==> src/rtl/fetch_pkg.sv <==
// Shared types and helpers for the decoupled instruction-fetch stage.
package fetch_pkg;

  // Bytes per instruction word; the PC advances by this amount per request.
  localparam int INSTR_BYTES = 4;

  // Default entry widths used by the fetch_entry_t view of a buffer slot.
  localparam int FETCH_ADDR_WIDTH = 32;
  localparam int FETCH_DATA_WIDTH = 32;

  // One buffer slot: allocated flag, filled flag, PC and returned word.
  typedef struct packed {
    logic                        valid;
    logic                        filled;
    logic [FETCH_ADDR_WIDTH-1:0] pc;
    logic [FETCH_DATA_WIDTH-1:0] data;
  } fetch_entry_t;

  // Index width for a buffer of the given depth (at least one bit).
  function automatic int ptr_width(input int depth);
    return (depth > 1) ? $clog2(depth) : 1;
  endfunction

endpackage

==> src/rtl/fetch_buffer.sv <==
// Circular buffer of fetched instructions.
// Three free-running pointers carry one extra wrap bit so that full/empty and
// "allocated but not yet filled" are plain pointer differences:
//   count    = alloc - read   (slots in use, including ones awaiting data)
//   unfilled = alloc - fill   (requests issued whose data has not returned)
//   head slot is allocated and filled exactly when fill != read, because
//   responses fill slots strictly in allocation order.
module fetch_buffer
  import fetch_pkg::*;
#(
  parameter int DATA_WIDTH = 32,
  parameter int ADDR_WIDTH = 32,
  parameter int DEPTH      = 4,
  localparam int PW        = ptr_width(DEPTH),
  localparam int CW        = PW + 1
) (
  input  logic                  clk_i,
  input  logic                  rst_ni,
  input  logic                  flush_i,
  input  logic                  alloc_i,
  input  logic [ADDR_WIDTH-1:0] alloc_pc_i,
  input  logic                  fill_i,
  input  logic [DATA_WIDTH-1:0] fill_data_i,
  input  logic                  pop_i,
  output logic [CW-1:0]         count_o,
  output logic [CW-1:0]         unfilled_o,
  output logic                  head_valid_o,
  output logic [ADDR_WIDTH-1:0] head_pc_o,
  output logic [DATA_WIDTH-1:0] head_data_o
);

  logic [CW-1:0]         alloc_q, alloc_d;
  logic [CW-1:0]         fill_q,  fill_d;
  logic [CW-1:0]         read_q,  read_d;
  logic [ADDR_WIDTH-1:0] pc_mem_q   [DEPTH];
  logic [DATA_WIDTH-1:0] data_mem_q [DEPTH];

  assign count_o      = alloc_q - read_q;
  assign unfilled_o   = alloc_q - fill_q;
  assign head_valid_o = (fill_q != read_q);
  assign head_pc_o    = pc_mem_q[read_q[PW-1:0]];
  assign head_data_o  = data_mem_q[read_q[PW-1:0]];

  // Pointer next state: a flush empties the buffer and overrides all updates.
  always_comb begin
    alloc_d = alloc_q;
    fill_d  = fill_q;
    read_d  = read_q;
    if (flush_i) begin
      alloc_d = {CW{1'b0}};
      fill_d  = {CW{1'b0}};
      read_d  = {CW{1'b0}};
    end else begin
      if (alloc_i) alloc_d = alloc_q + {{(CW-1){1'b0}}, 1'b1};
      else         alloc_d = alloc_q;
      if (fill_i)  fill_d  = fill_q + {{(CW-1){1'b0}}, 1'b1};
      else         fill_d  = fill_q;
      if (pop_i)   read_d  = read_q + {{(CW-1){1'b0}}, 1'b1};
      else         read_d  = read_q;
    end
  end

  // Pointer registers.
  always_ff @(posedge clk_i or negedge rst_ni) begin
    if (!rst_ni) begin
      alloc_q <= {CW{1'b0}};
      fill_q  <= {CW{1'b0}};
      read_q  <= {CW{1'b0}};
    end else begin
      alloc_q <= alloc_d;
      fill_q  <= fill_d;
      read_q  <= read_d;
    end
  end

  // Slot storage: PC written at allocation, data written when the word returns.
  always_ff @(posedge clk_i or negedge rst_ni) begin
    if (!rst_ni) begin
      for (int i = 0; i < DEPTH; i++) begin
        pc_mem_q[i]   <= {ADDR_WIDTH{1'b0}};
        data_mem_q[i] <= {DATA_WIDTH{1'b0}};
      end
    end else begin
      if (alloc_i && !flush_i) pc_mem_q[alloc_q[PW-1:0]]  <= alloc_pc_i;
      if (fill_i && !flush_i)  data_mem_q[fill_q[PW-1:0]] <= fill_data_i;
    end
  end

endmodule

==> src/rtl/fetch_unit_checker.sv <==
// Protocol checks for the fetch stage's memory-response side.
module fetch_unit_checker #(
  parameter int CW    = 3,
  parameter int DEPTH = 4
) (
  input logic          clk_i,
  input logic          rst_ni,
  input logic          rsp_valid_i,
  input logic [CW-1:0] drop_cnt_i,
  input logic [CW-1:0] unfilled_i
);

  // Every response must be owed either to the squashed stream or to an allocated slot.
  a_rsp_has_owner: assert property (@(posedge clk_i) disable iff (!rst_ni)
    rsp_valid_i |-> ((drop_cnt_i != {CW{1'b0}}) || (unfilled_i != {CW{1'b0}})));

  // The number of responses still to be discarded can never exceed the buffer depth.
  a_drop_bounded: assert property (@(posedge clk_i) disable iff (!rst_ni)
    drop_cnt_i <= CW'(DEPTH));

endmodule

==> src/rtl/fetch_unit.sv <==
// Decoupled instruction fetch: owns the PC, issues in-order requests to an
// instruction memory of arbitrary latency, buffers returned words with their
// PCs and hands them to decode. A redirect reloads the PC, empties the buffer
// and remembers how many old responses are still on their way so they can be
// discarded; new requests are held off until those have drained.
module fetch_unit
  import fetch_pkg::*;
#(
  parameter int                    DATA_WIDTH = 32,
  parameter int                    ADDR_WIDTH = 32,
  parameter logic [ADDR_WIDTH-1:0] RESET_PC   = {ADDR_WIDTH{1'b0}},
  parameter int                    DEPTH      = 4
) (
  input  logic                  clk,
  input  logic                  rst,
  output logic                  imem_req_valid,
  input  logic                  imem_req_ready,
  output logic [ADDR_WIDTH-1:0] imem_req_addr,
  input  logic                  imem_rsp_valid,
  input  logic [DATA_WIDTH-1:0] imem_rsp_data,
  input  logic                  redirect_valid,
  input  logic [ADDR_WIDTH-1:0] redirect_pc,
  output logic                  instr_valid,
  input  logic                  instr_ready,
  output logic [DATA_WIDTH-1:0] instr,
  output logic [ADDR_WIDTH-1:0] instr_pc
);

  localparam int                    CW         = ptr_width(DEPTH) + 1;
  localparam logic [ADDR_WIDTH-1:0] PC_STEP    = ADDR_WIDTH'(INSTR_BYTES);
  localparam logic [ADDR_WIDTH-1:0] ALIGN_MASK = ~(ADDR_WIDTH'(INSTR_BYTES - 1));

  logic [ADDR_WIDTH-1:0] pc_q, pc_d;
  logic [CW-1:0]         drop_q, drop_d;
  logic [CW-1:0]         count_s;
  logic [CW-1:0]         unfilled_s;
  logic                  head_valid_s;
  logic                  issue_ok_s;
  logic                  req_fire_s;
  logic                  fill_s;
  logic                  rsp_drop_s;
  logic                  pop_s;

  // Issue only while out of reset, not redirecting, not draining and not full.
  assign issue_ok_s     = rst && !redirect_valid && (drop_q == {CW{1'b0}})
                          && (count_s < CW'(DEPTH));
  assign imem_req_valid = issue_ok_s;
  assign imem_req_addr  = pc_q;
  assign req_fire_s     = issue_ok_s && imem_req_ready;

  // A response fills a slot only when nothing is owed to a squashed stream
  // and no redirect is flushing the buffer this cycle.
  assign fill_s     = imem_rsp_valid && !redirect_valid && (drop_q == {CW{1'b0}})
                      && (unfilled_s != {CW{1'b0}});
  // A response is being discarded: either owed to an older stream, or it
  // belongs to the stream a same-cycle redirect is squashing.
  assign rsp_drop_s = imem_rsp_valid && ((drop_q != {CW{1'b0}})
                      || (redirect_valid && (unfilled_s != {CW{1'b0}})));

  assign instr_valid = rst && head_valid_s && !redirect_valid;
  assign pop_s       = instr_valid && instr_ready;

  fetch_buffer #(
    .DATA_WIDTH (DATA_WIDTH),
    .ADDR_WIDTH (ADDR_WIDTH),
    .DEPTH      (DEPTH)
  ) u_buffer (
    .clk_i        (clk),
    .rst_ni       (rst),
    .flush_i      (redirect_valid),
    .alloc_i      (req_fire_s),
    .alloc_pc_i   (pc_q),
    .fill_i       (fill_s),
    .fill_data_i  (imem_rsp_data),
    .pop_i        (pop_s),
    .count_o      (count_s),
    .unfilled_o   (unfilled_s),
    .head_valid_o (head_valid_s),
    .head_pc_o    (instr_pc),
    .head_data_o  (instr)
  );

  // PC next state: redirect target (word aligned) wins, else advance on a handshake.
  always_comb begin
    pc_d = pc_q;
    if (redirect_valid) begin
      pc_d = redirect_pc & ALIGN_MASK;
    end else if (req_fire_s) begin
      pc_d = pc_q + PC_STEP;
    end else begin
      pc_d = pc_q;
    end
  end

  // Drop counter: a redirect adds the requests still in flight, and any
  // response discarded this cycle retires one owed response.
  always_comb begin
    drop_d = drop_q;
    if (redirect_valid) begin
      drop_d = drop_q + unfilled_s - {{(CW-1){1'b0}}, rsp_drop_s};
    end else if (rsp_drop_s) begin
      drop_d = drop_q - {{(CW-1){1'b0}}, 1'b1};
    end else begin
      drop_d = drop_q;
    end
  end

  // PC and drop-counter registers.
  always_ff @(posedge clk or negedge rst) begin
    if (!rst) begin
      pc_q   <= RESET_PC;
      drop_q <= {CW{1'b0}};
    end else begin
      pc_q   <= pc_d;
      drop_q <= drop_d;
    end
  end

  fetch_unit_checker #(
    .CW    (CW),
    .DEPTH (DEPTH)
  ) u_checker (
    .clk_i       (clk),
    .rst_ni      (rst),
    .rsp_valid_i (imem_rsp_valid),
    .drop_cnt_i  (drop_q),
    .unfilled_i  (unfilled_s)
  );

endmodule
==> config.mk <==
export PLATFORM = ihp-sg13g2
export DESIGN_NAME = fetch_unit
export DESIGN_NICKNAME = d
export VERILOG_FILES = /design/src/rtl/fetch_pkg.sv /design/src/rtl/fetch_buffer.sv /design/src/rtl/fetch_unit_checker.sv /design/src/rtl/fetch_unit.sv
export SDC_FILE = /design/constraint.sdc
export NUM_CORES = 1
export LEC_CHECK = 0
export BUFFER_PORTS_ARGS = -buffer_cell sg13g2_buf_2
export CORE_MARGIN = 20
export CORE_UTILIZATION = 55
export CTS_BUF_LIST = sg13g2_buf_4 sg13g2_buf_8
export CTS_CLUSTER_SIZE = 8
export DETAILED_ROUTE_END_ITERATION = 16
export PLACE_DENSITY_LB_ADDON = 0.2
export REMOVE_ABC_BUFFERS = 1
export SYNTH_ARGS = -nofsm -noshare
export SYNTH_HDL_FRONTEND = slang
export SYNTH_SLANG_ARGS = --single-unit
==> constraint.sdc <==
create_clock -name clk -period 1.95 [get_ports clk]
set_clock_uncertainty 0.2 [all_clocks]
set_input_delay 0.4875 -clock clk [delete_from_list [all_inputs] [get_ports clk]]
set_output_delay 0.4875 -clock clk [all_outputs]
set_load 0.05 [all_outputs]
* Word level (Yosys, flattened, before mapping)
Index checks and enable logic that the tools add are counted.
Storage, ports and cells: flip-flop bits (word level) 300, input bits 70, output and inout bits 98, word-level logic and storage cells 79
Cells by class: $add $sub $neg 9, order comparisons 6, equality and inequality tests 1, muxes and demuxes 22, bitwise logic cells 3, reductions and logical operators 25
Operator list (number):
- $bwmux W128 | 2
- $mux W32 | 8
- $bmux W32 S2 | 2
- $demux W32 S2 | 2
- $add A32 B3 Y32 const B | 1
- $mux W3 | 8
- $logic_and A1 B1 Y1 | 16
- $add A3 B1 Y3 const B | 3
- $ge A3 B3 Y1 const B | 3
- $not A2 Y3 | 3
- $reduce_bool A2 Y1 | 4
- $lt A3 B1 Y1 const B | 2
- $reduce_bool A3 Y1 | 2
- $sub A3 B3 Y3 | 2
- $add A3 B3 Y3 | 1
- $logic_not A3 Y1 | 1
- $lt A3 B3 Y1 const B | 1
- $ne A3 B3 Y1 | 1
- $sub A3 B1 Y3 | 1
- $sub A3 B1 Y3 const B | 1
- $logic_not A1 Y1 | 1
- $logic_or A1 B1 Y1 | 1

* Longest topological paths before layout
Gate-level depths: netlist of run 1.
depth in word-level cells 7, mapped depth 10

* Hierarchy
Synthesis of run 1 repeated with hierarchy kept, for this count alone.
Unflattened totals: cells, all modules 971, area, all modules 25475.5 um^2
Modules (own cells, without submodules):
- fetch_buffer | instances 1, cells each 692, area each 21542.4 um^2, seq. area each 12982.0 um^2
- fetch_unit | instances 1, cells each 279, area each 3933.2 um^2, seq. area each 1616.6 um^2

* Worst setup path before layout of run 1
OpenSTA, ideal clock, no wires.
path kind reg2out, start point register u_buffer.read_q[0], end point output port instr[11], data arrival time 1.264 ns, data required time 1.262 ns, path slack -0.001 ns, cell stages (with the launch flop) 5, buffers on the path 3, path through dfrbpq_1 -> buf_2 -> buf_1 -> buf_1 -> mux4_1
On the way: longest elaborated chain between the ends 4
Ends and longest elaborated chain:
- start: declaration | line fetch_buffer.sv:34 | logic [CW-1:0] read_q, read_d;
- start signal: assignment | line fetch_buffer.sv:68 | read_q <= {CW{1'b0}};
- start signal: assignment | line fetch_buffer.sv:72 | read_q <= read_d;
- $not A2 Y3 (not written as such) | line fetch_buffer.sv:42 | assign head_data_o = data_mem_q[read_q[PW-1:0]];
- $bmux W32 S2 | line fetch_buffer.sv:42
- $mux W32 (not written as such) (2 in a row) | line fetch_buffer.sv:42
- end: declaration | line fetch_unit.sv:25 | output logic [DATA_WIDTH-1:0] instr,
No other way between the ends. The select of a mux whose other input is x is not followed.

* Worst setup path after layout of run 1
start point register u_buffer.read_q[0], end point output port instr[4]
Same word-level chain as after synthesis.

==> results by group, run 1 <==
Clocking
  – TritonCTS clock tree: built
  – H-Tree Level Count: 3
  – Clock network latency to the later pin of the worst-skew pair: 0.29 ns
  – Clock slew at the register clock pins of the worst setup and hold paths: 0.03 ns
  – CTS Root Cell: buf_8
  – Quantity of hold-fixing buffers added after cts: 0
  – Num Clock Sinks: between 200 and 300
  – Bufs on Longest Clock Path: 3
  – Num CTS Buffers: 46

Drt
  – DR DRC count: 0
  – Post-route ant nets: 0
  – DRT Metal2 WL: between 20000 and 25000 µm
  – Metal4 routed WL: between 600 and 700 µm
  – Vias post-DR: 8774
  – Initial DRC count: 384
  – Number of optimization iterations in the first detailed-route pass: 4
  – Final WL: ~45000 µm
  – Routed wire length per instance: 34.6 µm
  – WL Metal3: 20800 µm
  – Number of vias per cell after detailed routing: around 6.7

Cells and area
  – ANT cells: 0
  – Most common cell after layout, fill and taps aside: dfrbpq_1
  – Final layout net count: 1368
  – Proportion of layout cells with a drive suffix above 1: 0.226
  – Most used cells in the layout excluding fill and tap cells: 288 x dfrbpq_1, 262 x mux2_1, 164 x buf_2
  – Fillers: 2063
  – Post-route core utilization: 0.633
  – Area overhead of the layout relative to synthesis: 12.2%

Timing
  – Final critical path time including I/O delays and setup: 1.87 ns
  – Maximum clock frequency: 535 MHz
  – Final-report setup violation count: 0
  – Setup repair after global routing missed its margin: yes
  – Transition time at the pin with the least slew margin: 0.277 ns
  – Pins over their fanout limit: 0
  – Hold Violations, Final: 0
  – Final slew viol count: 0
  – Worst max-slew margin expressed relative to the limit: 0.890
  – Period utilisation layout: 0.959

Pwr
  – Peak VDD IR: approximately 6.4 mV
  – Final Total Pwr: ~0.015 W
  – Total leakage power: 1270 nW
  – Areal power density over the cells: 526 nW/µm²

Die
  – Die span in x: 256 µm
  – Initial core utilization: 0.564
  – Number of well-tap cells placed: 0
  – Core Box Area: approximately 46000 µm²
  – Chip Height: 256 µm
  – Die area: between 60000 and 70000 µm²
  – Number of placement rows: 56
  – Number of placed I/O pins: 168

Synthesis
  – Mapped cell area: about 26000 µm²
  – Synth Warn #: 1
  – Syn_area_per_cell: 25.5 µm²
  – Count of mapped cells out of synthesis: about 1000
  – Register bit count reported by yosys: between 200 and 300
  – Seq/Total Area, Yosys: 0.551
  – Synth cell types: 38

Critical path
  – Worst setup EP type: primary output
  – Critical Setup Path Class: reg -> out
  – Worst reg-to-reg path cell count: 7
  – Top Family by Delay on Critical Path: buffers and inverters
  – Master of the slowest instance on the critical path: mux4_1
  – Ordered list of cells on the worst path: buf_8 -> buf_8 -> buf_2 -> mux4_1 -> buf_2
  – Kind of launch point of the worst setup path: flip-flop
  – WP buf/inv: 4
  – R2R Path End: imem_req_addr[29]
  – Required arrival time at the worst endpoint: roughly 1.3 ns
  – Largest incremental delay on the critical path: 0.23 ns
  – Setup slack on the worst flop-to-flop path: 0.12 ns
  – Data arrival at the endpoint of the critical path: about 1.2 ns
  – Reg-to-Reg Start: imem_req_addr[7]
  – CP Max Fanout: 8

Hold path
  – Hold endpoint: u_buffer.pc_mem_q[8]
  – Class of the tightest hold or removal check: reg -> reg
  – Startpoint of the lowest-slack hold path: u_buffer.pc_mem_q[8]
  – Hold Crit Depth: 1

Global route
  – Total global routing overflow: 0
  – Number of global-route vias before repair: 9758
  – Antenna violations before repair: 0
  – Wire length of the first global-routing pass: 69200 µm
  – Maximum number of pins on one net before global-route repair: 9
  – Total Routing Usage GR: 0.0895

Outcome
  – Status: finished clean

Placement
  – Buffers added on ports: 161
  – Last weighted congestion value of the routability-driven placer: 0.528
  – DP Wirelength: 34500 µm

Job
  – Number of violations of the max-capacitance limit: 0
==> Yosys cell counts, drive strengths merged <==
| cell | n | share of area |
|---|---|---|
| dfrbpq | 290 | 0.55 |
| mux2 | 262 | 0.18 |
| buf | 107 | 0.062 |
| mux4 | 62 | 0.092 |
| nand2 | 36 | 0.010 |
| nor2 | 32 | 0.0093 |
| o21ai | 31 | 0.011 |
| nand3 | 28 | 0.0099 |
| inv | 18 | 0.0038 |
| xnor2 | 16 | 0.0090 |
| nor3 | 14 | 0.0063 |
| nand4 | 13 | 0.0055 |
| nor2b | 13 | 0.0047 |
| a22oi | 12 | 0.0051 |
| xor2 | 12 | 0.0068 |
| nand2b | 10 | 0.0035 |
| a21oi | 8 | 0.0030 |
| a21o | 7 | 0.0034 |
| and2 | 6 | 0.0021 |
| nor4 | 6 | 0.0038 |
| or4 | 6 | 0.0034 |
| and4 | 5 | 0.0028 |
| or3 | 5 | 0.0025 |
| a221oi | 3 | 0.0017 |
| and3 | 3 | 0.0015 |
| nand3b | 2 | 0.00099 |
| or2 | 1 | 0.00035 |
| tielo | 1 | 0.00028 |
==> cell families (layout without fill, tap and decap cells) <==
kind of cell           Yosys count  count (layout)  share of synthesized area
XOR/XNOR                        28              28                     0.0158
flip-flops                     290             290                      0.551
multiplexers                   324             324                      0.276
buffers and inverters          125             413                     0.0658
AND/OR/NAND/NOR                180             180                     0.0667
AO/OA/AOI/OAI                   61              61                     0.0241
other                            1               4                   0.000282
==> worst reg2reg max path, stage delays in order (launching register included) <==
cell,delay [ns]
dfrbpq_1,0.25
nand3_1,0.25
nor4_2,0.21
and4_1,0.25
nand4_1,0.14
buf_1,0.15
nor4_1,0.14
or3_1,0.12
==> registers in the layout (all words and copies together), names as in the netlist <==
name	count
u_buffer.fill_q	3
u_buffer.data_mem_q	128
u_buffer.pc_mem_q	120
drop_q	3
imem_req_addr	30
u_buffer.alloc_q	3
u_buffer.read_q	3
==> worst max path at each step <==
stage | from | endpoint | cells past startpoint
after floorplan | u_buffer.read_q[0] | u_buffer.alloc_q[2] | 6
after global placement | redirect_valid | u_buffer.data_mem_q[43] | 7
after detailed placement | redirect_valid | u_buffer.data_mem_q[60] | 7
after CTS | u_buffer.read_q[0] | instr_pc[19] | 4
after global routing | u_buffer.read_q[0] | instr[21] | 5
final | u_buffer.read_q[0] | instr[4] | 5
==> routing by layer <==
layer / track usage / vias up / part of all wire
Metal5: 0 / - / 0.00045
Metal4: 0 / 5 / 0.015
Metal3: 0.150 / 124 / 0.46
Metal2: 0.215 / 4122 / 0.52
Metal1: - / 4523 / -
==> final cells by class <==
| cell class | count | area (µm²) | area share |
|---|---|---|---|
| multi-input combinational | 593 | 9870 | 0.341 |
| timing repair buffer | 345 | 3550 | 0.123 |
| tie | 4 | 29.0 | 0.00100 |
| clock inverter | 1 | 18.1 | 0.000627 |
| clock buffer | 49 | 1160 | 0.0399 |
| sequential | 290 | 14200 | 0.491 |
| inverter | 18 | 98.0 | 0.00339 |
==> metrics by stage <==
step	worst slack (ns)	hold WS, ns	instance area [µm²]	TNS (ns)	std cells
2_1_floorplan	-2.79	0.0975	24200	-484.17	905
4_1_cts	-0.00827	0.118	28800	-0.00827	1296
5_1_grt	-0.000520	0.123	28900	-0.00101	1300
3_3_place_gp	0.00718	0.108	27400	0	1246
3_5_place_dp	-0.0203	0.110	27400	-0.0776	1246
6_report	0.0801	0.115	28900	0	1300
==> report_power, final <==
part           internal (W)  total (W)  switching (W)
Clock               0.00186    0.00335        0.00149
Combinational       0.00117    0.00276        0.00159
Sequential          0.00886    0.00910       0.000238
==> what timing repair did <==
| item | in CTS | in global routing |
|---|---|---|
| gates resized for setup | 31 | 22 |
| hold endpoints to repair | 0 | 0 |
| pin swaps | 2 | 3 |
| cloned | 0 | 0 |
| setup buffers | 0 | 4 |
| setup endpoints to repair | 58 | 47 |
No activity file was read; power rests on OpenSTA's default activity.
==> run 2: changes to the inputs <==
- CORE_UTILIZATION: 55 -> 45
- REMOVE_ABC_BUFFERS: 1 -> default
- SETUP_SLACK_MARGIN: default -> 0.4
==> run 2 against run 1 <==
Compared with the run above: worst hold slack about the same; register-to-register slack about the same; power increased by 2.5%; non-clock buffer count grew 68; via count is 2.4% higher; largest power group unchanged.
==> results by group, run 2 (synthesis results as in run 1) <==
Critical path
  – Destination of the critical timing path: instr_pc[20] (was instr[4])
  – Worst reg-to-reg path cell count: 13 (was 7)
  – Ordered list of cells on the worst path: buf_8 -> buf_16 -> mux4_1 -> buf_8 (was buf_8 -> buf_8 -> buf_2 -> mux4_1 -> buf_2)
  – Kind of launch point of the worst setup path: flip-flop (unchanged)
  – Master of the slowest instance on the critical path: dfrbpq_2 (was mux4_1)
  – R2R Path End: u_buffer.alloc_q[1] (was imem_req_addr[29])
  – Reg-to-Reg Start: u_buffer.read_q[0] (was imem_req_addr[7])
  – Most Frequent Cell on Critical Path: buf_8
  – Worst setup EP type: primary output (unchanged)
  – CP Max Fanout: 8 (unchanged)
  – Largest incremental delay on the critical path: 0.27 ns (was 0.23 ns)
  – Setup crit start: u_buffer.read_q[0] (unchanged)
  – Data arrival at the endpoint of the critical path: 1.16 ns (was 1.18 ns)
  – Critical Setup Path Class: reg -> out (unchanged)
  – Setup slack on the worst flop-to-flop path: 0.13 ns (was 0.12 ns)
  – Required arrival time at the worst endpoint: 1.26 ns (about the same)

Drt
  – Routed wire length per instance: 35.5 µm (was 34.6 µm)
  – Post-route ant nets: 0 (unchanged)
  – Final WL: 48600 µm (was 44900 µm)
  – DR DRC count: 0 (unchanged)
  – Initial DRC count: 429 (was 384)
  – Vias post-DR: 8984 (was 8774)
  – DRT Metal2 WL: 25300 µm (was 23400 µm)
  – Metal4 routed WL: 480 µm (was 657 µm)
  – Number of optimization iterations in the first detailed-route pass: 4 (unchanged)
  – WL Metal3: 22800 µm (was 20800 µm)
  – Number of vias per cell after detailed routing: 6.56 (was 6.75)

Cells and area
  – Number of flip-flops under the largest register name: 128 (unchanged)
  – Most common cell after layout, fill and taps aside: dfrbpq_1 (unchanged)
  – Fillers: 2800 (was 2063)
  – Area overhead of the layout relative to synthesis: 20.5% (was 12.2%)
  – Final layout net count: 1436 (was 1368)
  – Proportion of layout cells with a drive suffix above 1: 0.275 (was 0.226)
  – Most used cells in the layout excluding fill and tap cells: 266 x dfrbpq_1, 262 x mux2_1, 137 x buf_1 (was 288 x dfrbpq_1, 262 x mux2_1, 164 x buf_2)
  – ANT cells: 0 (unchanged)
  – Register with the highest flop count: u_buffer.data_mem_q (unchanged)

Clocking
  – Num CTS Buffers: 46 (unchanged)
  – Clock slew at the register clock pins of the worst setup and hold paths: 0.03 ns (about the same)
  – Quantity of hold-fixing buffers added after cts: 0 (unchanged)
  – CTS Root Cell: buf_8 (unchanged)
  – Num Clock Sinks: 290 (unchanged)
  – Clock network latency to the later pin of the worst-skew pair: 0.29 ns (about the same)
  – TritonCTS clock tree: built (unchanged)
  – Bufs on Longest Clock Path: 3 (unchanged)
  – H-Tree Level Count: 3 (unchanged)

Die
  – Die span in x: 279 µm (was 256 µm)
  – Core Box Area: 56000 µm² (was 45700 µm²)
  – Chip Height: 279 µm (was 256 µm)
  – Number of placement rows: 62 (was 56)
  – Die area: 78000 µm² (was 65800 µm²)
  – Initial core utilization: 0.460 (was 0.564)
  – Number of well-tap cells placed: 0 (unchanged)
  – Number of placed I/O pins: 168 (unchanged)

Timing
  – Worst hold margin: 0.115 ns (about the same)
  – Pins over their fanout limit: 0 (unchanged)
  – Period utilisation layout: 0.948 (was 0.959)
  – Total negative setup slack: 0 ns (unchanged)
  – Maximum clock frequency: 541 MHz (was 535 MHz)
  – Final critical path time including I/O delays and setup: 1.85 ns (was 1.87 ns)
  – Hold Violations, Final: 0 (unchanged)
  – Post-route setup slack: 0.101 ns (was 0.0801 ns)
  – Setup repair after global routing missed its margin: yes (unchanged)
  – Worst max-slew margin expressed relative to the limit: 0.893 (was 0.890)
  – Final-report setup violation count: 0 (unchanged)
  – Final slew viol count: 0 (unchanged)
  – Transition time at the pin with the least slew margin: 0.268 ns (was 0.277 ns)

Pwr
  – Net Sw Frac: 0.217 (was 0.218)
  – Total leakage power: 1820 nW (was 1270 nW)
  – Internal portion of total power: 0.0122 W (was 0.0119 W)
  – Seq pwr share: 0.585 (was 0.599)
  – Peak VDD IR: 8.18 mV (was 6.38 mV)
  – Net load switching power: 0.00338 W (was 0.00331 W)
  – Power share of the clock group: 0.215 (was 0.220)
  – Logic gate share of total power: 0.199 (was 0.181)
  – Final Total Pwr: 0.0156 W (was 0.0152 W)
  – Areal power density over the cells: 502 nW/µm² (was 526 nW/µm²)

Hold path
  – Class of the tightest hold or removal check: reg -> reg (unchanged)

Global route
  – Wire length of the first global-routing pass: 73300 µm (was 69200 µm)
  – Total Routing Usage GR: 0.0805 (was 0.0895)
  – Total global routing overflow: 0 (unchanged)
  – Maximum number of pins on one net before global-route repair: 9 (unchanged)
  – Antenna violations before repair: 0 (unchanged)
  – Number of global-route vias before repair: 9945 (was 9758)

Placement
  – DP Wirelength: 35600 µm (was 34500 µm)
  – Worst setup slack before clock tree synthesis: -0.0249 ns (was -0.0203 ns)
  – Buffers added on ports: 161 (unchanged)
  – Last weighted congestion value of the routability-driven placer: 0.510 (was 0.528)

Outcome
  – Status: finished clean (unchanged)

Job
  – Number of violations of the max-capacitance limit: 0 (unchanged)
-- run 2: changes by cell type in the layout (fill, tap and decap cells not counted), sizes merged --
| cell | previous run | this run |
|---|---|---|
| buf | 394 | 462 |
| inv | 19 | 20 |
-- run 2: power by group through the flow --
stage	sequential [W]	combinational (W)	clock (W)
finish	0.00913	0.00311	0.00336
global route	0.00917	0.00329	0.00362
detailed placement	0.00922	0.00273	0
global placement	0.00920	0.00272	0
floorplan	0.00921	0.00194	0
CTS	0.00913	0.00306	0.00340
-- run 2: cell type report --
| class | instances | area, µm² | share of cell area |
|---|---|---|---|
| tie | 4 | 29.0 | 0.000935 |
| clock buffer | 49 | 1160 | 0.0372 |
| clock inverter | 2 | 18.1 | 0.000584 |
| sequential | 290 | 14300 | 0.459 |
| timing repair buffer | 413 | 5570 | 0.179 |
| multi-input combinational | 593 | 9910 | 0.319 |
| inverter | 18 | 129 | 0.00415 |
-- run 2: repair_timing --
item	in CTS	in global routing
endpoints found under the setup margin	396	465
setup buffers	52	27
pin swaps	20	17
gates resized for setup	151	53
-- run 2: critical path: cells and delay by family (launching register included) --
family                 cells  cell delay [ns]
buffers and inverters      3             0.34
flip-flops                 1             0.27
multiplexers               1             0.27
-- run 2: metal layers --
| metal | vias to the layer above | global-route usage | part of all wire |
|---|---|---|---|
| Metal5 | - | 0 | 0 |
| Metal1 | 4672 | - | - |
| Metal2 | 4234 | 0.189 | 0.52 |
| Metal3 | 78 | 0.137 | 0.47 |
| Metal4 | 0 | 0.000442 | 0.0099 |
-- run 2: through the flow --
step | instance area, µm² | cells | utilization
after global placement | 27600 | 1239 | 0.492
after floorplan | 26200 | 1012 | -
after global routing | 31100 | 1369 | 0.554
after CTS | 30400 | 1342 | 0.543
after detailed placement | 27600 | 1239 | 0.492
final | 31100 | 1369 | 0.554
-- run 2: how the worst min path moves through the flow --
stage / start / endpoint / slack [ns] / cells after the start
3_5_place_dp: u_buffer.data_mem_q[124] / u_buffer.data_mem_q[124] / 0.11 / 1
4_1_cts: u_buffer.data_mem_q[113] / u_buffer.data_mem_q[113] / 0.12 / 1
2_1_floorplan: drop_q[0] / drop_q[0] / 0.1 / 1
5_1_grt: u_buffer.data_mem_q[113] / u_buffer.data_mem_q[113] / 0.12 / 1
3_3_place_gp: u_buffer.data_mem_q[84] / u_buffer.data_mem_q[84] / 0.11 / 1
6_report: u_buffer.pc_mem_q[76] / u_buffer.pc_mem_q[76] / 0.12 / 1
==> run 3: changes to the inputs <==
- CORE_UTILIZATION: 45 -> 30
==> run 3 against run 2 <==
Compared with the run above: sequential share of layout area fell by 3.3 points; worst hold slack barely moved; die area rose by 42%; cell area rose by 7.7%; largest cell class unchanged; highest routed layer unchanged; wire length rose by 11%.
==> results by group, run 3 (synthesis results as in run 1) <==
Critical path
  – Top Family by Delay on Critical Path: buffers and inverters (unchanged)
  – Worst reg-to-reg path cell count: 10 (was 13)
  – Data arrival at the endpoint of the critical path: 1.19 ns (was 1.16 ns)
  – Kind of launch point of the worst setup path: flip-flop (unchanged)
  – Most Frequent Cell on Critical Path: buf_8 (unchanged)
  – Setup slack on the worst flop-to-flop path: 0.14 ns (was 0.13 ns)
  – Worst setup EP type: primary output (unchanged)
  – Critical path depth in cells: 5 (was 4)
  – Largest incremental delay on the critical path: 0.25 ns (was 0.27 ns)
  – WP buf/inv: 4 (was 3)
  – Ordered list of cells on the worst path: buf_16 -> buf_1 -> buf_8 -> mux4_1 -> buf_8 (was buf_8 -> buf_16 -> mux4_1 -> buf_8)
  – Critical Setup Path Class: reg -> out (unchanged)
  – Master of the slowest instance on the critical path: dfrbpq_2 (unchanged)
  – Required arrival time at the worst endpoint: 1.26 ns (about the same)
  – CP Max Fanout: 7 (was 8)

Global route
  – Grt Metal2 use: 0.145 (was 0.189)
  – Total global routing overflow: 0 (unchanged)
  – Metal3 usage in global routing: 0.109 (was 0.137)
  – Total Routing Usage GR: 0.0626 (was 0.0805)
  – Layer with the highest usage: Metal2 (unchanged)
  – Wire length of the first global-routing pass: 79900 µm (was 73300 µm)
  – Number of global-route vias before repair: 10200 (was 9945)
  – Maximum number of pins on one net before global-route repair: 9 (unchanged)
  – GRT Metal4 Usage: 0 (was 0.000442)
  – Antenna violations before repair: 0 (unchanged)

Drt
  – Number of optimization iterations in the first detailed-route pass: 4 (unchanged)
  – Post-route ant nets: 0 (unchanged)
  – Vias post-DR: 9018 (was 8984)
  – Final WL: 53800 µm (was 48600 µm)
  – Routed wire length per instance: 38.4 µm (was 35.5 µm)
  – DR DRC count: 0 (unchanged)
  – Initial DRC count: 283 (was 429)
  – Number of vias per cell after detailed routing: 6.44 (was 6.56)

Timing
  – Transition time at the pin with the least slew margin: 0.240 ns (was 0.268 ns)
  – Post-route setup slack: 0.0691 ns (was 0.101 ns)
  – Setup repair after global routing missed its margin: yes (unchanged)
  – Maximum clock frequency: 532 MHz (was 541 MHz)
  – Worst max-slew margin expressed relative to the limit: 0.904 (was 0.893)
  – Total negative setup slack: 0 ns (unchanged)
  – Pins over their fanout limit: 0 (unchanged)
  – Period utilisation layout: 0.965 (was 0.948)
  – Final slew viol count: 0 (unchanged)
  – Final critical path time including I/O delays and setup: 1.88 ns (was 1.85 ns)
  – Hold Violations, Final: 0 (unchanged)
  – Final-report setup violation count: 0 (unchanged)

Die
  – Number of placed I/O pins: 168 (unchanged)
  – Chip Height: 333 µm (was 279 µm)
  – Number of well-tap cells placed: 0 (unchanged)
  – Die area: 111000 µm² (was 78000 µm²)
  – Number of placement rows: 76 (was 62)
  – Die span in x: 333 µm (was 279 µm)
  – Initial core utilization: 0.306 (was 0.460)
  – Core Box Area: 84100 µm² (was 56000 µm²)

Placement
  – Buffers added on ports: 161 (unchanged)
  – Worst setup slack before clock tree synthesis: -0.0264 ns (was -0.0249 ns)
  – Last weighted congestion value of the routability-driven placer: 0.508 (was 0.510)
  – Instance area at placement: 27700 µm² (was 27600 µm²)
  – DP Wirelength: 38900 µm (was 35600 µm)
  – Placed Cells: 1248 (was 1239)

Cells and area
  – Proportion of layout cells with a drive suffix above 1: 0.314 (was 0.275)
  – Register with the highest flop count: u_buffer.data_mem_q (unchanged)
  – Number of flip-flops under the largest register name: 128 (unchanged)
  – Post-route cell area: 33500 µm² (was 31100 µm²)
  – Post-route insts no fill: 1400 (was 1369)
  – Final layout net count: 1466 (was 1436)
  – Fillers: 4935 (was 2800)
  – ANT cells: 0 (unchanged)
  – Most common cell after layout, fill and taps aside: mux2_1 (was dfrbpq_1)
  – Most used cells in the layout excluding fill and tap cells: 262 x mux2_1, 261 x dfrbpq_1, 159 x buf_8 (was 266 x dfrbpq_1, 262 x mux2_1, 137 x buf_1)
  – Area overhead of the layout relative to synthesis: 29.8% (was 20.5%)

Pwr
  – Peak VDD IR: 6.20 mV (was 8.18 mV)
  – Final Total Pwr: 0.0162 W (was 0.0156 W)
  – Total leakage power: 3480 nW (was 1820 nW)
  – Areal power density over the cells: 484 nW/µm² (was 502 nW/µm²)

Clocking
  – Num Clock Sinks: 290 (unchanged)
  – H-Tree Level Count: 3 (unchanged)
  – TritonCTS clock tree: built (unchanged)
  – Num CTS Buffers: 46 (unchanged)
  – Clock network latency to the later pin of the worst-skew pair: 0.30 ns (was 0.29 ns)
  – Bufs on Longest Clock Path: 3 (unchanged)
  – Clock slew at the register clock pins of the worst setup and hold paths: 0.03 ns (about the same)
  – CTS Root Cell: buf_8 (unchanged)

Hold path
  – Class of the tightest hold or removal check: reg -> reg (unchanged)
  – Hold Crit Depth: 1 (unchanged)

Outcome
  – Status: finished clean (unchanged)

Job
  – Number of violations of the max-capacitance limit: 0 (unchanged)
## run 3: repair_timing
| item | 4_1_cts | 5_1_grt |
|---|---|---|
| gates resized for setup | 271 | 131 |
| pin swaps | 35 | 35 |
| setup buffers | 68 | 32 |
| setup endpoints to repair | 372 | 424 |
| hold buffers | 0 | 0 |
## run 3: layer usage
layer | vias up | routed length [µm]
Metal5 | - | 0
Metal2 | 4225 | 28100
Metal1 | 4734 | -
Metal3 | 59 | 25300
Metal4 | 0 | 451
## run 3: cell type report
type                       count  area (µm²)  area share
clock buffer                  50        1180      0.0352
clock inverter                 2        12.7    0.000380
inverter                      18         129     0.00385
multi-input combinational    593        9950       0.297
sequential                   290       14300       0.426
tie                            4        29.0    0.000868
timing repair buffer         443        7900       0.236
## run 3: stage by stage
stage               hold slack (ns)  utilization
finish                        0.115        0.398
global route                 0.0994        0.398
CTS                           0.111        0.379
detailed placement            0.109        0.329
global placement              0.108        0.329
floorplan                    0.0975            -
## run 3: power breakdown
part / total [W] / switching (W) / internal (W)
registers: 0.00911 / 0.000229 / 0.00888
logic: 0.00365 / 0.00178 / 0.00187
clock network: 0.00343 / 0.00153 / 0.00189
total: 0.0162 / 0.00354 / 0.0126
## run 3: worst paths after layout
path,startpoint,to
min in group asynchronous,rst,u_buffer.alloc_q[1]
setup / recovery,u_buffer.read_q[0],instr[12]
hold reg to reg,u_buffer.data_mem_q[14],u_buffer.data_mem_q[14]
max in group asynchronous,rst,u_buffer.pc_mem_q[98]
hold / removal,u_buffer.data_mem_q[14],u_buffer.data_mem_q[14]
setup reg to reg,u_buffer.read_q[0],u_buffer.pc_mem_q[120]
